The PDK used here is ASAP7 with modified .lib files: the timing, capacitance and power values were changed, while the .lef, .gds and wire RC files are unchanged. All results below are for the modified .lib, and differ from what the original PDK gives.

$ cat src/rtl/register_file_dp.sv
// register_file_dp: dual-read, dual-write register file with entry 0 hardwired
// to zero. After reset or a soft clear, the array is swept one entry per clock
// edge (entries 1..NREG-1) and is only usable once ready rises.
// Optional feature: define RF_BYPASS_EN to forward same-cycle write data to
// the read ports (port B data preferred over port A).
module register_file_dp #(
  parameter  int XLEN = 32,
  parameter  int NREG = 32,
  localparam int AW   = $clog2(NREG)
) (
  input  logic            clk,
  input  logic            rst,
  input  logic            clr,
  input  logic [AW-1:0]   a1,
  input  logic [AW-1:0]   a2,
  input  logic [AW-1:0]   a3,
  input  logic [XLEN-1:0] wd3,
  input  logic            we3,
  input  logic [AW-1:0]   a4,
  input  logic [XLEN-1:0] wd4,
  input  logic            we4,
  output logic [XLEN-1:0] rd1,
  output logic [XLEN-1:0] rd2,
  output logic            ready
);

  typedef enum logic {
    CLEAR = 1'b0,
    READY = 1'b1
  } state_t;

  localparam logic [AW-1:0] LAST = AW'(NREG - 1);

  state_t          state;
  logic [AW-1:0]   cnt;
  logic [XLEN-1:0] mem [NREG];

  // Control machine: sweep the array in CLEAR, accept writes in READY.
  // The counter stops at its terminal value instead of wrapping.
  always_ff @(posedge clk) begin
    if (rst) begin
      state <= CLEAR;
      cnt   <= AW'(1);
      ready <= 1'b0;
    end else begin
      case (state)
        CLEAR: begin
          if (cnt == LAST) begin
            state <= READY;
            ready <= 1'b1;
          end else begin
            cnt <= cnt + AW'(1);
          end
        end
        READY: begin
          if (clr) begin
            state <= CLEAR;
            cnt   <= AW'(1);
            ready <= 1'b0;
          end
        end
        default: begin
          state <= CLEAR;
          cnt   <= AW'(1);
          ready <= 1'b0;
        end
      endcase
    end
  end

  // Array update: zero one entry per edge while clearing, otherwise apply the
  // two write ports; port B is written last so it wins on an address clash.
  always_ff @(posedge clk) begin
    if (!rst) begin
      if (state == CLEAR) begin
        mem[cnt] <= '0;
      end else if (!clr) begin
        if (we3 && (a3 != '0)) begin
          mem[a3] <= wd3;
        end
        if (we4 && (a4 != '0)) begin
          mem[a4] <= wd4;
        end
      end
    end
  end

  function automatic logic [XLEN-1:0] read_port(input logic [AW-1:0] addr);
    logic [XLEN-1:0] val;
    val = '0;
    if (ready && (addr != '0)) begin
      val = mem[addr];
`ifdef RF_BYPASS_EN
      if (we4 && (a4 == addr)) begin
        val = wd4;
      end else if (we3 && (a3 == addr)) begin
        val = wd3;
      end
`endif
    end
    return val;
  endfunction

  // Combinational read ports; both read zero while the array is not ready.
  always_comb begin
    rd1 = read_port(a1);
    rd2 = read_port(a2);
  end

endmodule

$ cat config.mk
export PLATFORM = asap7
export DESIGN_NAME = register_file_dp
export DESIGN_NICKNAME = d
export VERILOG_FILES = /design/src/rtl/register_file_dp.sv
export SDC_FILE = /design/constraint.sdc
export NUM_CORES = 2
export LEC_CHECK = 0
export BC_NLDM_LIB_FILES = /design/modified/asap7sc7p5t_AO_RVT_FF_nldm_211120.lib /design/modified/asap7sc7p5t_INVBUF_RVT_FF_nldm_220122.lib /design/modified/asap7sc7p5t_OA_RVT_FF_nldm_211120.lib /design/modified/asap7sc7p5t_SIMPLE_RVT_FF_nldm_211120.lib /design/modified/asap7sc7p5t_SEQ_RVT_FF_nldm_220123.lib
export BUFFER_PORTS_ARGS = -buffer_cell BUFx2_ASAP7_75t_R
export CORE_MARGIN = 0.75
export CORE_UTILIZATION = 64
export CORNER = BC
export DETAILED_ROUTE_END_ITERATION = 10
export GPL_ROUTABILITY_DRIVEN = 0
export PLACE_DENSITY = 0.92
export SKIP_CTS_REPAIR_TIMING = 1
export SLEW_MARGIN = 30
export SYNTH_ARGS = -nofsm -noshare
export SYNTH_HDL_FRONTEND = slang
export SYNTH_SLANG_ARGS = --single-unit
$ cat constraint.sdc
# times in ps, capacitances in fF
create_clock -name clk -period 284 [get_ports clk]
set_input_delay 14.2 -clock clk [delete_from_list [all_inputs] [get_ports clk]]
set_output_delay 14.2 -clock clk [all_outputs]
set_load 2 [all_outputs]
$ cat asap7_excerpts/config.mk
# From asap7/config.mk (excerpt)
# A value set with ?= is a default, which the design's own settings replace.
export DONT_USE_CELLS          = *x1p*_ASAP7* *xp*_ASAP7*
export DONT_USE_CELLS          += SDF* ICG*
export PLACE_DENSITY ?= 0.60
export MIN_ROUTING_LAYER       ?= M2
export MIN_CLK_ROUTING_LAYER   ?= M4
export MAX_ROUTING_LAYER       ?= M7
$ cat asap7_excerpts/tech.lef
# From asap7/lef/asap7_tech_1x_201209.lef (excerpt)
LAYER M1
  TYPE ROUTING ;
  DIRECTION VERTICAL ;
  PITCH 0.036 ;
  WIDTH 0.018 ;
END M1
LAYER M2
  TYPE ROUTING ;
  DIRECTION HORIZONTAL ;
  WIDTH 0.018 ;
  PITCH 0.045 0.036 ;
END M2
LAYER M3
  TYPE ROUTING ;
  DIRECTION VERTICAL ;
  PITCH 0.036 ;
  WIDTH 0.018 ;
END M3
LAYER M4
  TYPE ROUTING ;
  DIRECTION HORIZONTAL ;
  PITCH 0.048 ;
  WIDTH 0.024 ;
END M4
LAYER M5
  TYPE ROUTING ;
  DIRECTION VERTICAL ;
  PITCH 0.048 ;
  WIDTH 0.024 ;
END M5
LAYER M6
  TYPE ROUTING ;
  DIRECTION HORIZONTAL ;
  PITCH 0.064 ;
  WIDTH 0.032 ;
END M6
LAYER M7
  TYPE ROUTING ;
  DIRECTION VERTICAL ;
  PITCH 0.064 ;
  WIDTH 0.032 ;
  TYPE ROUTING ;
  DIRECTION VERTICAL ;
END M7
# From asap7/lef/asap7sc7p5t_28_R_1x_220121a.lef (excerpt)
SITE asap7sc7p5t
  CLASS CORE ;
  SIZE 0.054 BY 0.270 ;
END asap7sc7p5t
$ cat asap7_excerpts/setRC.tcl
# From asap7/setRC.tcl (excerpt)
# kohm/um and fF/um, for estimates until the routed wires are extracted.
set_layer_rc -layer M2 -resistance 4.62311E-02 -capacitance 1.84542E-01
set_layer_rc -layer M3 -resistance 3.63251E-02 -capacitance 1.53955E-01
set_layer_rc -layer M4 -resistance 2.03083E-02 -capacitance 1.89434E-01
set_layer_rc -layer M5 -resistance 1.93005E-02 -capacitance 1.71593E-01
set_layer_rc -layer M6 -resistance 1.18619E-02 -capacitance 1.76146E-01
set_layer_rc -layer M7 -resistance 1.25311E-02 -capacitance 1.47030E-01
set_wire_rc -signal -resistance 3.23151E-02 -capacitance 1.73323E-01
set_wire_rc -clock -resistance 5.13971E-02 -capacitance 1.44549E-01
$ cat asap7_excerpts/modified/cells.lib
/* Modified .lib (not the original ASAP7 values) */
/* Excerpt of the modified library that the flow read. It holds, for a selection of cell families,
   the type with the most instances after synthesis. Some cells of the worst setup path after layout
   are included. Delay tables are given for some arcs of that path, cut to the rows and columns near
   its slews and loads. Where several tables fit an arc's edges, the slowest sets its delay; tables
   that set no delay on this path are left out. Further tables are examples, with their first few
   index points only. Units and nominal conditions, the same in each file, are given once.
   Everything else is left out. */
/* /design/modified/asap7sc7p5t_AO_RVT_FF_nldm_211120.lib (modified) */
library (asap7sc7p5t_AO_RVT_FF_nldm_211120) {
  delay_model : table_lookup;
  capacitive_load_unit (1,ff);
  leakage_power_unit : "1pW";
  time_unit : "1ps";
  voltage_unit : "1V";
  input_threshold_pct_fall : 50;
  input_threshold_pct_rise : 50;
  nom_voltage : 0.77;
  output_threshold_pct_fall : 50;
  output_threshold_pct_rise : 50;
  slew_lower_threshold_pct_fall : 10;
  slew_lower_threshold_pct_rise : 10;
  slew_upper_threshold_pct_fall : 90;
  slew_upper_threshold_pct_rise : 90;
  lu_table_template (delay_template_7x7_x1) {
    variable_1 : input_net_transition;
    variable_2 : total_output_net_capacitance;
  }
  power_lut_template (power_template_7x7_x1) {
    variable_1 : input_transition_time;
    variable_2 : total_output_net_capacitance;
  }
  cell (AO21x1_ASAP7_75t_R) {
    area : 0.08748;
    leakage_power () {
      value : 170.591;
    }
    pin (Y) {
      direction : output;
      function : "(A1 * A2) + (B)";
      timing () {
        related_pin : "A1";
        timing_sense : positive_unate;
        timing_type : combinational;
        cell_rise (delay_template_7x7_x1) {
          index_1 ("5, 10");
          index_2 ("0.72, 1.44");
          values ( \
            "12.4286, 14.7214", \
            "13.3135, 15.6101" \
          );
        }
      }
      internal_power () {
        related_pin : "B";
        when : "(!A1 * !A2)";
        rise_power (power_template_7x7_x1) {
          index_1 ("5, 10");
          index_2 ("0.72, 1.44, 2.88");
          values ( \
            "0.129546, 0.13564, 0.140925", \
            "0.123325, 0.12834, 0.133811" \
          );
        }
      }
    }
    pin (A1) {
      direction : input;
      capacitance : 0.564207;
    }
    pin (A2) {
      direction : input;
      capacitance : 0.577097;
    }
    pin (B) {
      direction : input;
      capacitance : 0.577361;
    }
  }
}
/* /design/modified/asap7sc7p5t_INVBUF_RVT_FF_nldm_220122.lib (modified) */
library (asap7sc7p5t_INVBUF_RVT_FF_nldm_211120) {
  lu_table_template (delay_template_7x7_x1) {
    variable_1 : input_net_transition;
    variable_2 : total_output_net_capacitance;
  }
  cell (BUFx2_ASAP7_75t_R) {
    area : 0.0729;
    leakage_power () {
      value : 118.291;
    }
    pin (Y) {
      direction : output;
      function : "A";
    }
    pin (A) {
      direction : input;
      capacitance : 0.588583;
    }
  }
  cell (BUFx3_ASAP7_75t_R) {
    area : 0.08748;
    pin (Y) {
      direction : output;
      function : "A";
      timing () {
        related_pin : "A";
        timing_sense : positive_unate;
        timing_type : combinational;
        cell_fall (delay_template_7x7_x1) {
          index_1 ("5, 10, 20, 40");
          index_2 ("1.44, 2.88");
          values ( \
            "11.6883, 13.2343", \
            "13.2376, 14.7848", \
            "16.1986, 17.742", \
            "20.5986, 22.2658" \
          );
        }
      }
    }
    pin (A) {
      direction : input;
      capacitance : 0.707383;
    }
  }
  cell (INVx1_ASAP7_75t_R) {
    area : 0.04374;
    leakage_power () {
      value : 64.2539;
    }
    pin (Y) {
      direction : output;
      function : "!A";
      timing () {
        related_pin : "A";
        timing_sense : negative_unate;
        timing_type : combinational;
        cell_rise (delay_template_7x7_x1) {
          index_1 ("5, 10, 20");
          index_2 ("0.72, 1.44, 2.88");
          values ( \
            "5.45694, 7.53187, 11.5949", \
            "7.00985, 9.29875, 13.3435", \
            "9.20752, 12.2479, 17.0388" \
          );
        }
      }
    }
    pin (A) {
      direction : input;
      capacitance : 0.608507;
    }
  }
}
/* /design/modified/asap7sc7p5t_OA_RVT_FF_nldm_211120.lib (modified) */
library (asap7sc7p5t_OA_RVT_FF_nldm_211120) {
  lu_table_template (delay_template_7x7_x1) {
    variable_1 : input_net_transition;
    variable_2 : total_output_net_capacitance;
  }
  power_lut_template (power_template_7x7_x1) {
    variable_1 : input_transition_time;
    variable_2 : total_output_net_capacitance;
  }
  cell (OA211x2_ASAP7_75t_R) {
    area : 0.11664;
    leakage_power () {
      value : 135.14;
    }
    pin (Y) {
      direction : output;
      function : "(A1 * B * C) + (A2 * B * C)";
      timing () {
        related_pin : "B";
        timing_sense : positive_unate;
        timing_type : combinational;
        when : "(A1 * A2 * C)";
        cell_fall (delay_template_7x7_x1) {
          index_1 ("10, 20, 40");
          index_2 ("1.44, 2.88, 5.76");
          values ( \
            "27.9691, 30.931, 35.6521", \
            "31.1907, 34.1568, 38.8797", \
            "38.3596, 41.2924, 46.0097" \
          );
        }
      }
      internal_power () {
        related_pin : "C";
        when : "(!A1 * A2 * B)";
        rise_power (power_template_7x7_x1) {
          index_1 ("5, 10");
          index_2 ("1.44, 2.88, 5.76");
          values ( \
            "0.246708, 0.253158, 0.263085", \
            "0.244421, 0.250652, 0.260664" \
          );
        }
      }
    }
    pin (A1) {
      direction : input;
      capacitance : 0.416698;
    }
    pin (A2) {
      direction : input;
      capacitance : 0.439223;
    }
    pin (B) {
      direction : input;
      capacitance : 0.336503;
    }
    pin (C) {
      direction : input;
      capacitance : 0.344391;
    }
  }
}
/* /design/modified/asap7sc7p5t_SIMPLE_RVT_FF_nldm_211120.lib (modified) */
library (asap7sc7p5t_SIMPLE_RVT_FF_nldm_250407) {
  lu_table_template (delay_template_7x7) {
    variable_1 : input_net_transition;
    variable_2 : total_output_net_capacitance;
  }
  cell (AND3x1_ASAP7_75t_R) {
    area : 0.08748;
    cell_leakage_power : 150.889;
    leakage_power () {
      value : 150.889;
    }
    pin (Y) {
      direction : output;
      function : "(A * B * C)";
    }
    pin (A) {
      direction : input;
      capacitance : 0.653322;
    }
    pin (B) {
      direction : input;
      capacitance : 0.612447;
    }
    pin (C) {
      direction : input;
      capacitance : 0.645417;
    }
  }
  cell (AND4x2_ASAP7_75t_R) {
    area : 0.11664;
    pin (Y) {
      direction : output;
      function : "(A * B * C * D)";
      timing () {
        related_pin : "C";
        timing_sense : positive_unate;
        timing_type : combinational;
        cell_fall (delay_template_7x7) {
          index_1 ("20, 40");
          index_2 ("2.88, 5.76");
          values ( \
            "26.5909, 31.4658", \
            "32.9576, 37.9248" \
          );
        }
      }
    }
    pin (A) {
      direction : input;
      capacitance : 0.656848;
    }
    pin (B) {
      direction : input;
      capacitance : 0.613642;
    }
    pin (C) {
      direction : input;
      capacitance : 0.611367;
    }
    pin (D) {
      direction : input;
      capacitance : 0.629098;
    }
  }
  cell (NAND2x1_ASAP7_75t_R) {
    area : 0.08748;
    cell_leakage_power : 139.474;
    leakage_power () {
      value : 139.474;
    }
    pin (Y) {
      direction : output;
      function : "(!A) + (!B)";
      timing () {
        related_pin : "A";
        timing_sense : negative_unate;
        timing_type : combinational;
        cell_fall (delay_template_7x7) {
          index_1 ("10, 20");
          index_2 ("0.72, 1.44");
          values ( \
            "7.04886, 8.84734", \
            "8.24185, 10.3164" \
          );
        }
      }
    }
    pin (A) {
      direction : input;
      capacitance : 0.917133;
    }
    pin (B) {
      direction : input;
      capacitance : 0.918467;
    }
  }
  cell (NOR2x1_ASAP7_75t_R) {
    area : 0.08748;
    cell_leakage_power : 87.6172;
    leakage_power () {
      value : 87.6172;
    }
    pin (Y) {
      direction : output;
      function : "(!A * !B)";
      timing () {
        related_pin : "A";
        timing_sense : negative_unate;
        timing_type : combinational;
        cell_rise (delay_template_7x7) {
          index_1 ("5, 10");
          index_2 ("0.72, 1.44");
          values ( \
            "5.69748, 7.28375", \
            "6.72087, 8.35777" \
          );
        }
      }
    }
    pin (A) {
      direction : input;
      capacitance : 0.969602;
    }
    pin (B) {
      direction : input;
      capacitance : 0.982729;
    }
  }
  cell (OR3x1_ASAP7_75t_R) {
    area : 0.08748;
    cell_leakage_power : 97.561;
    leakage_power () {
      value : 97.561;
    }
    pin (Y) {
      direction : output;
      function : "(A) + (B) + (C)";
      timing () {
        related_pin : "B";
        timing_sense : positive_unate;
        timing_type : combinational;
        cell_fall (delay_template_7x7) {
          index_1 ("5, 10");
          index_2 ("1.44, 2.88");
          values ( \
            "27.6624, 33.0704", \
            "28.9974, 34.3988" \
          );
        }
      }
      timing () {
        related_pin : "C";
        timing_sense : positive_unate;
        timing_type : combinational;
        cell_fall (delay_template_7x7) {
          index_1 ("10, 20");
          index_2 ("1.44, 2.88, 5.76, 11.52");
          values ( \
            "29.4622, 34.8701, 44.251, 61.6186", \
            "31.6097, 37.0201, 46.4091, 63.7934" \
          );
        }
      }
    }
    pin (A) {
      direction : input;
      capacitance : 0.666769;
    }
    pin (B) {
      direction : input;
      capacitance : 0.625451;
    }
    pin (C) {
      direction : input;
      capacitance : 0.659193;
    }
  }
}
/* /design/modified/asap7sc7p5t_SEQ_RVT_FF_nldm_220123.lib (modified) */
library (asap7sc7p5t_SEQ_RVT_FF_nldm_220123) {
  lu_table_template (delay_template_7x7) {
    variable_1 : input_net_transition;
    variable_2 : total_output_net_capacitance;
  }
  power_lut_template (passive_power_template_7x1) {
    variable_1 : input_transition_time;
  }
  cell (DFFHQNx1_ASAP7_75t_R) {
    area : 0.2916;
    leakage_power () {
      value : 299.889;
    }
    pin (QN) {
      direction : output;
      function : "IQN";
      timing () {
        related_pin : "CLK";
        timing_sense : non_unate;
        timing_type : rising_edge;
        cell_rise (delay_template_7x7) {
          index_1 ("5, 10, 20");
          index_2 ("1.44, 2.88");
          values ( \
            "29.2981, 33.601", \
            "30.5092, 34.817", \
            "32.5678, 36.8699" \
          );
        }
      }
    }
    pin (CLK) {
      direction : input;
      capacitance : 0.407168;
      internal_power () {
        when : "(!D * !QN)";
        fall_power (passive_power_template_7x1) {
          index_1 ("5, 10");
          values ( \
            "0.788333, 0.78197" \
          );
        }
      }
    }
    pin (D) {
      direction : input;
      capacitance : 0.484653;
    }
    ff (IQN,IQNN) {
      clocked_on : "CLK";
      next_state : "!D";
    }
  }
}
# results with the modified .lib
The excerpt's cells in the synthesized netlist
Instances and area: AO21x1 (number 1444, area 126.321 um2); AND3x1 (number 1194, area 104.451 um2); NAND2x1 (number 1155, area 101.039 um2); DFFHQNx1 (number 1031, area 300.640 um2); INVx1 (number 961, area 42.034 um2); OA211x2 (number 939, area 109.525 um2); BUFx2 (number 904, area 65.902 um2); OR3x1 (number 491, area 42.953 um2); NOR2x1 (number 150, area 13.122 um2); BUFx3 (number 109, area 9.535 um2); AND4x2 (number 1, area 0.117 um2); other types (23) (number 1944, area 197.734 um2); total (number 10323, area 1113.373 um2).

Cell delays on the worst setup path of the routed design
Loads are pin plus wire capacitance. Wire resistance can move a delay away from a plain table lookup.

Path kind: register to output. Clock arrival at the launching flip-flop: 83.5 ps.

Arcs: DFFHQNx1 (arc CLK -> QN, transitions rise -> rise, wire delay to the input 0.0 ps, input slew 14.5 ps, load 2.68 fF, cell delay 35.0 ps, output arrival 118.6 ps); NAND2x1 (arc A -> Y, transitions rise -> fall, wire delay to the input 0.2 ps, input slew 19.8 ps, load 0.70 fF, cell delay 8.2 ps, output arrival 126.9 ps); OA211x2 (arc B -> Y, transitions fall -> fall, wire delay to the input 0.1 ps, input slew 13.7 ps, load 0.70 fF, cell delay 27.6 ps, output arrival 154.6 ps); OR3x1 (arc B -> Y, transitions fall -> fall, wire delay to the input 0.1 ps, input slew 9.6 ps, load 1.64 fF, cell delay 29.5 ps, output arrival 184.2 ps); OA211x2 (arc B -> Y, transitions fall -> fall, wire delay to the input 0.2 ps, input slew 18.0 ps, load 0.81 fF, cell delay 29.2 ps, output arrival 213.7 ps); OR3x1 (arc C -> Y, transitions fall -> fall, wire delay to the input 0.1 ps, input slew 10.4 ps, load 3.57 fF, cell delay 36.8 ps, output arrival 250.5 ps); AND4x2 (arc C -> Y, transitions fall -> fall, wire delay to the input 1.0 ps, input slew 29.8 ps, load 3.34 fF, cell delay 30.2 ps, output arrival 281.6 ps); BUFx3 (arc A -> Y, transitions fall -> fall, wire delay to the input 0.9 ps, input slew 16.1 ps, load 2.40 fF, cell delay 15.9 ps, output arrival 298.5 ps).

Data arrival time: 298.9 ps. Data required time: 269.8 ps. Path slack: -29.1 ps.

# results with the modified .lib
==> run summary <==
outcome -> finished, violations left
failing checks -> negative hold slack, negative setup slack
clock transition at the registers of the reported paths -> 14 ps
VDD IR max -> 7370 uV
Area Growth Syn to Fin -> 3.61%
commonest non-fill, non-tap cell in the layout -> AO21x1
syn_nets -> 10412
antenna diode count -> 0
share of cells above drive strength 1 -> 35.1%
H-tree levels -> 2
skew final -> 9.95 ps
max-slew violation count -> 0
WHS Endpoint -> mem[9][14]
slew margin rel. -> 47.9%
Synth Cell Area -> 1110 sq um
Rows -> 154
synth top area cells -> DFFHQNx1 27%, AO21x1 11%, OA211x2 9.8%
Worst-Skew Late Latency -> 84 ps
final setup fails -> 158
Post-synth ARST share -> 0%
post-synthesis cell count -> 10323
clk sinks -> 1031
GR Util M4 -> 13.2%
Yosys warnings -> 1
Crit path buffers/inverters -> 1
post-synthesis sequential area ratio -> 27.0%
Tot Pwr -> 0.0136 W
CP max stage cell -> OR3x1
CTS Root Cell -> BUFx8
gr ovfl total -> 0
Synth top area share -> 27.0%
FF-to-FF Start -> state
Worst Path Max Fanout -> 3
RSZ-0062 raised after global routing -> yes
die height -> 43.2 microns
Main synth FF type -> DFFHQNx1
first-pass GRT wire length -> 50.6 mm
CP endpoint kind -> primary output
most frequent cells in the layout -> 1429 x AO21x1, 1185 x AND3x1, 1147 x NAND2x1
arrival time worst endpoint -> 299 ps
Fmax -> 3.19 GHz
IO Port Bufs -> 153
die footprint -> 1870 sq um
Synth area leader -> DFFHQNx1
critical path cell sequence -> NAND2x1, OA211x2, OR3x1, OA211x2, OR3x1, AND4x2, BUFx3
Crit path max-delay family -> simple AND/OR/NAND/NOR gates
max incr delay on CP -> 37 ps
Remaining DRCs -> 0
routed len/inst -> 3.42 microns
Slew @ Worst Pin -> 167 ps
Initial Util -> 64.2%
overall routing resource usage -> 21.8%
drt total wl -> 36.3 mm
largest net degree at the start of global routing -> 79
WP data required -> 270 ps
CTS tree -> done
GRT busiest layer -> M2
FF-to-FF path depth -> 8
leakage -> 1710 nW
synth unique cells -> 34
Hold Slack -> -0.565 ps
Final Hold Viols -> 2
minimum clock period -> 313 ps
TritonRoute pass-1 iters -> 6
Syn Area/Cell -> 0.108 sq um
setup slack after layout -> -29.1 ps
Antenna Nets Post-Route -> 0
M2 Track Usage GR -> 44.0%
final core utilization -> 66.5%
Tcrit/Tclk final -> 110%
hold path depth -> 4
vias per cell -> 9.67
dpl ws -> -4.55 ps
Hold Crit Class -> in2reg
vias in the first global route -> 86802
startpoint types -> flip-flop
Worst R2R Setup Slack -> -16 ps
critical path class -> reg2out
post-DP HPWL -> 25.4 mm
worst hold start -> wd4[14]
chip width -> 43.2 microns
IO Count -> 154
M3 GRT Util -> 43.6%
Pwr Density -> 11800 nW/um^2
Seq cells post-synth -> 1031
Final Net Count -> 10279
core box area -> 1730 sq um
fillcell total -> 7746
Vias -> 102651
Cells after DPL -> 10341
number of max-cap violations -> 0
Post-Route Setup TNS -> -953 ps
Crit Reg-Reg Endpoint -> mem[23][28]
total CTS buffers -> 50
DR iter-0 viols -> 3979
Post-Layout Cell Count -> 10617
clock tree buffer depth -> 3
==> worst reg2reg max path, delay by kind of cell, from the launching register on <==
family / cells / stage delay [ps]
simple gates: 4 / 189
buf+inv: 2 / 37
compound gates: 2 / 34
flops: 1 / 32
==> how the worst max path moves through the flow <==
stage                           start          end  slack, ps  depth (start not counted)
after floorplan                 state  mem[15][10]         23                         10
after global placement          a3[4]  mem[16][28]         -3                         10
after detailed placement        a3[4]   mem[11][7]         -5                         10
after CTS                       ready      rd2[17]        -45                          6
after global routing      mem[27][11]      rd1[11]        -32                          7
final                     mem[27][11]      rd1[11]        -29                          7
==> registers in the layout (all words and copies together), names as in the netlist <==
| name | flops |
|---|---|
| mem | 1024 |
| state | 1 |
| cnt | 5 |
| ready | 1 |
==> area by class of cell <==
| class | count | area, sq um | area share [%] |
|---|---|---|---|
| Clock inverter | 31 | 2.77 | 0.240 |
| Tap cell | 386 | 11.3 | 0.976 |
| Clock buffer | 62 | 17.2 | 1.49 |
| Multi-Input combinational cell | 7212 | 683 | 59.2 |
| Timing Repair Buffer | 934 | 96.3 | 8.35 |
| Inverter | 961 | 42.2 | 3.66 |
| Sequential cell | 1031 | 301 | 26.1 |
==> cell families (layout without fill, tap and decap cells) <==
group / Yosys count / count (layout) / share of synthesized area, %
buffers and inverters: 2081 / 1988 / 11.9
AOI/OAI and AO/OA: 3375 / 3375 / 30.6
DFF: 1031 / 1031 / 27.0
and+or+nand+nor: 3836 / 3837 / 30.5
==> cell usage after synthesis, types with 2 or more instances <==
library cell,count
AND3x1,1194
AO33x2,3
OR4x1,56
NAND3x1,5
DFFHQNx1,1031
NAND2x1,1155
AO21x1,1444
OR3x2,4
AO221x1,3
AO32x1,40
NOR3x1,4
INVx1,961
OR2x2,12
OA22x2,2
OR5x1,9
NAND2x2,23
AOI221x1,2
AND4x1,22
BUFx6f,90
AO21x2,473
BUFx2,904
AND2x2,705
OR3x1,491
AND5x1,5
OAI21x1,66
BUFx3,109
OA211x2,939
BUFx4f,17
OA21x2,319
AOI21x1,68
NOR2x1,150
OA33x2,15
==> layer usage <==
| metal | routed length (microns) | part of all wire, % |
|---|---|---|
| M7 | 49 | 0.14 |
| M6 | 278 | 0.77 |
| M5 | 1620 | 4.5 |
| M4 | 8930 | 25 |
| M3 | 16900 | 47 |
| M2 | 8460 | 23 |
==> through the flow <==
stage,cell area [sq um],hold WS (ps)
final,1150,-0.565
after global routing,1150,-0.279
after CTS,1130,-38.0
after detailed placement,1120,27.7
after global placement,1120,27.8
after floorplan,1110,25.0
==> power by group <==
part | total, W | switching, W | internal (W) | leakage (nW)
logic | 0.00281 | 0.00124 | 0.00158 | 1350
clock network | 0.00412 | 0.00185 | 0.00227 | 27.0
registers | 0.00664 | 0.000242 | 0.00639 | 334
Note: power is estimated with default switching activity, not from simulation.
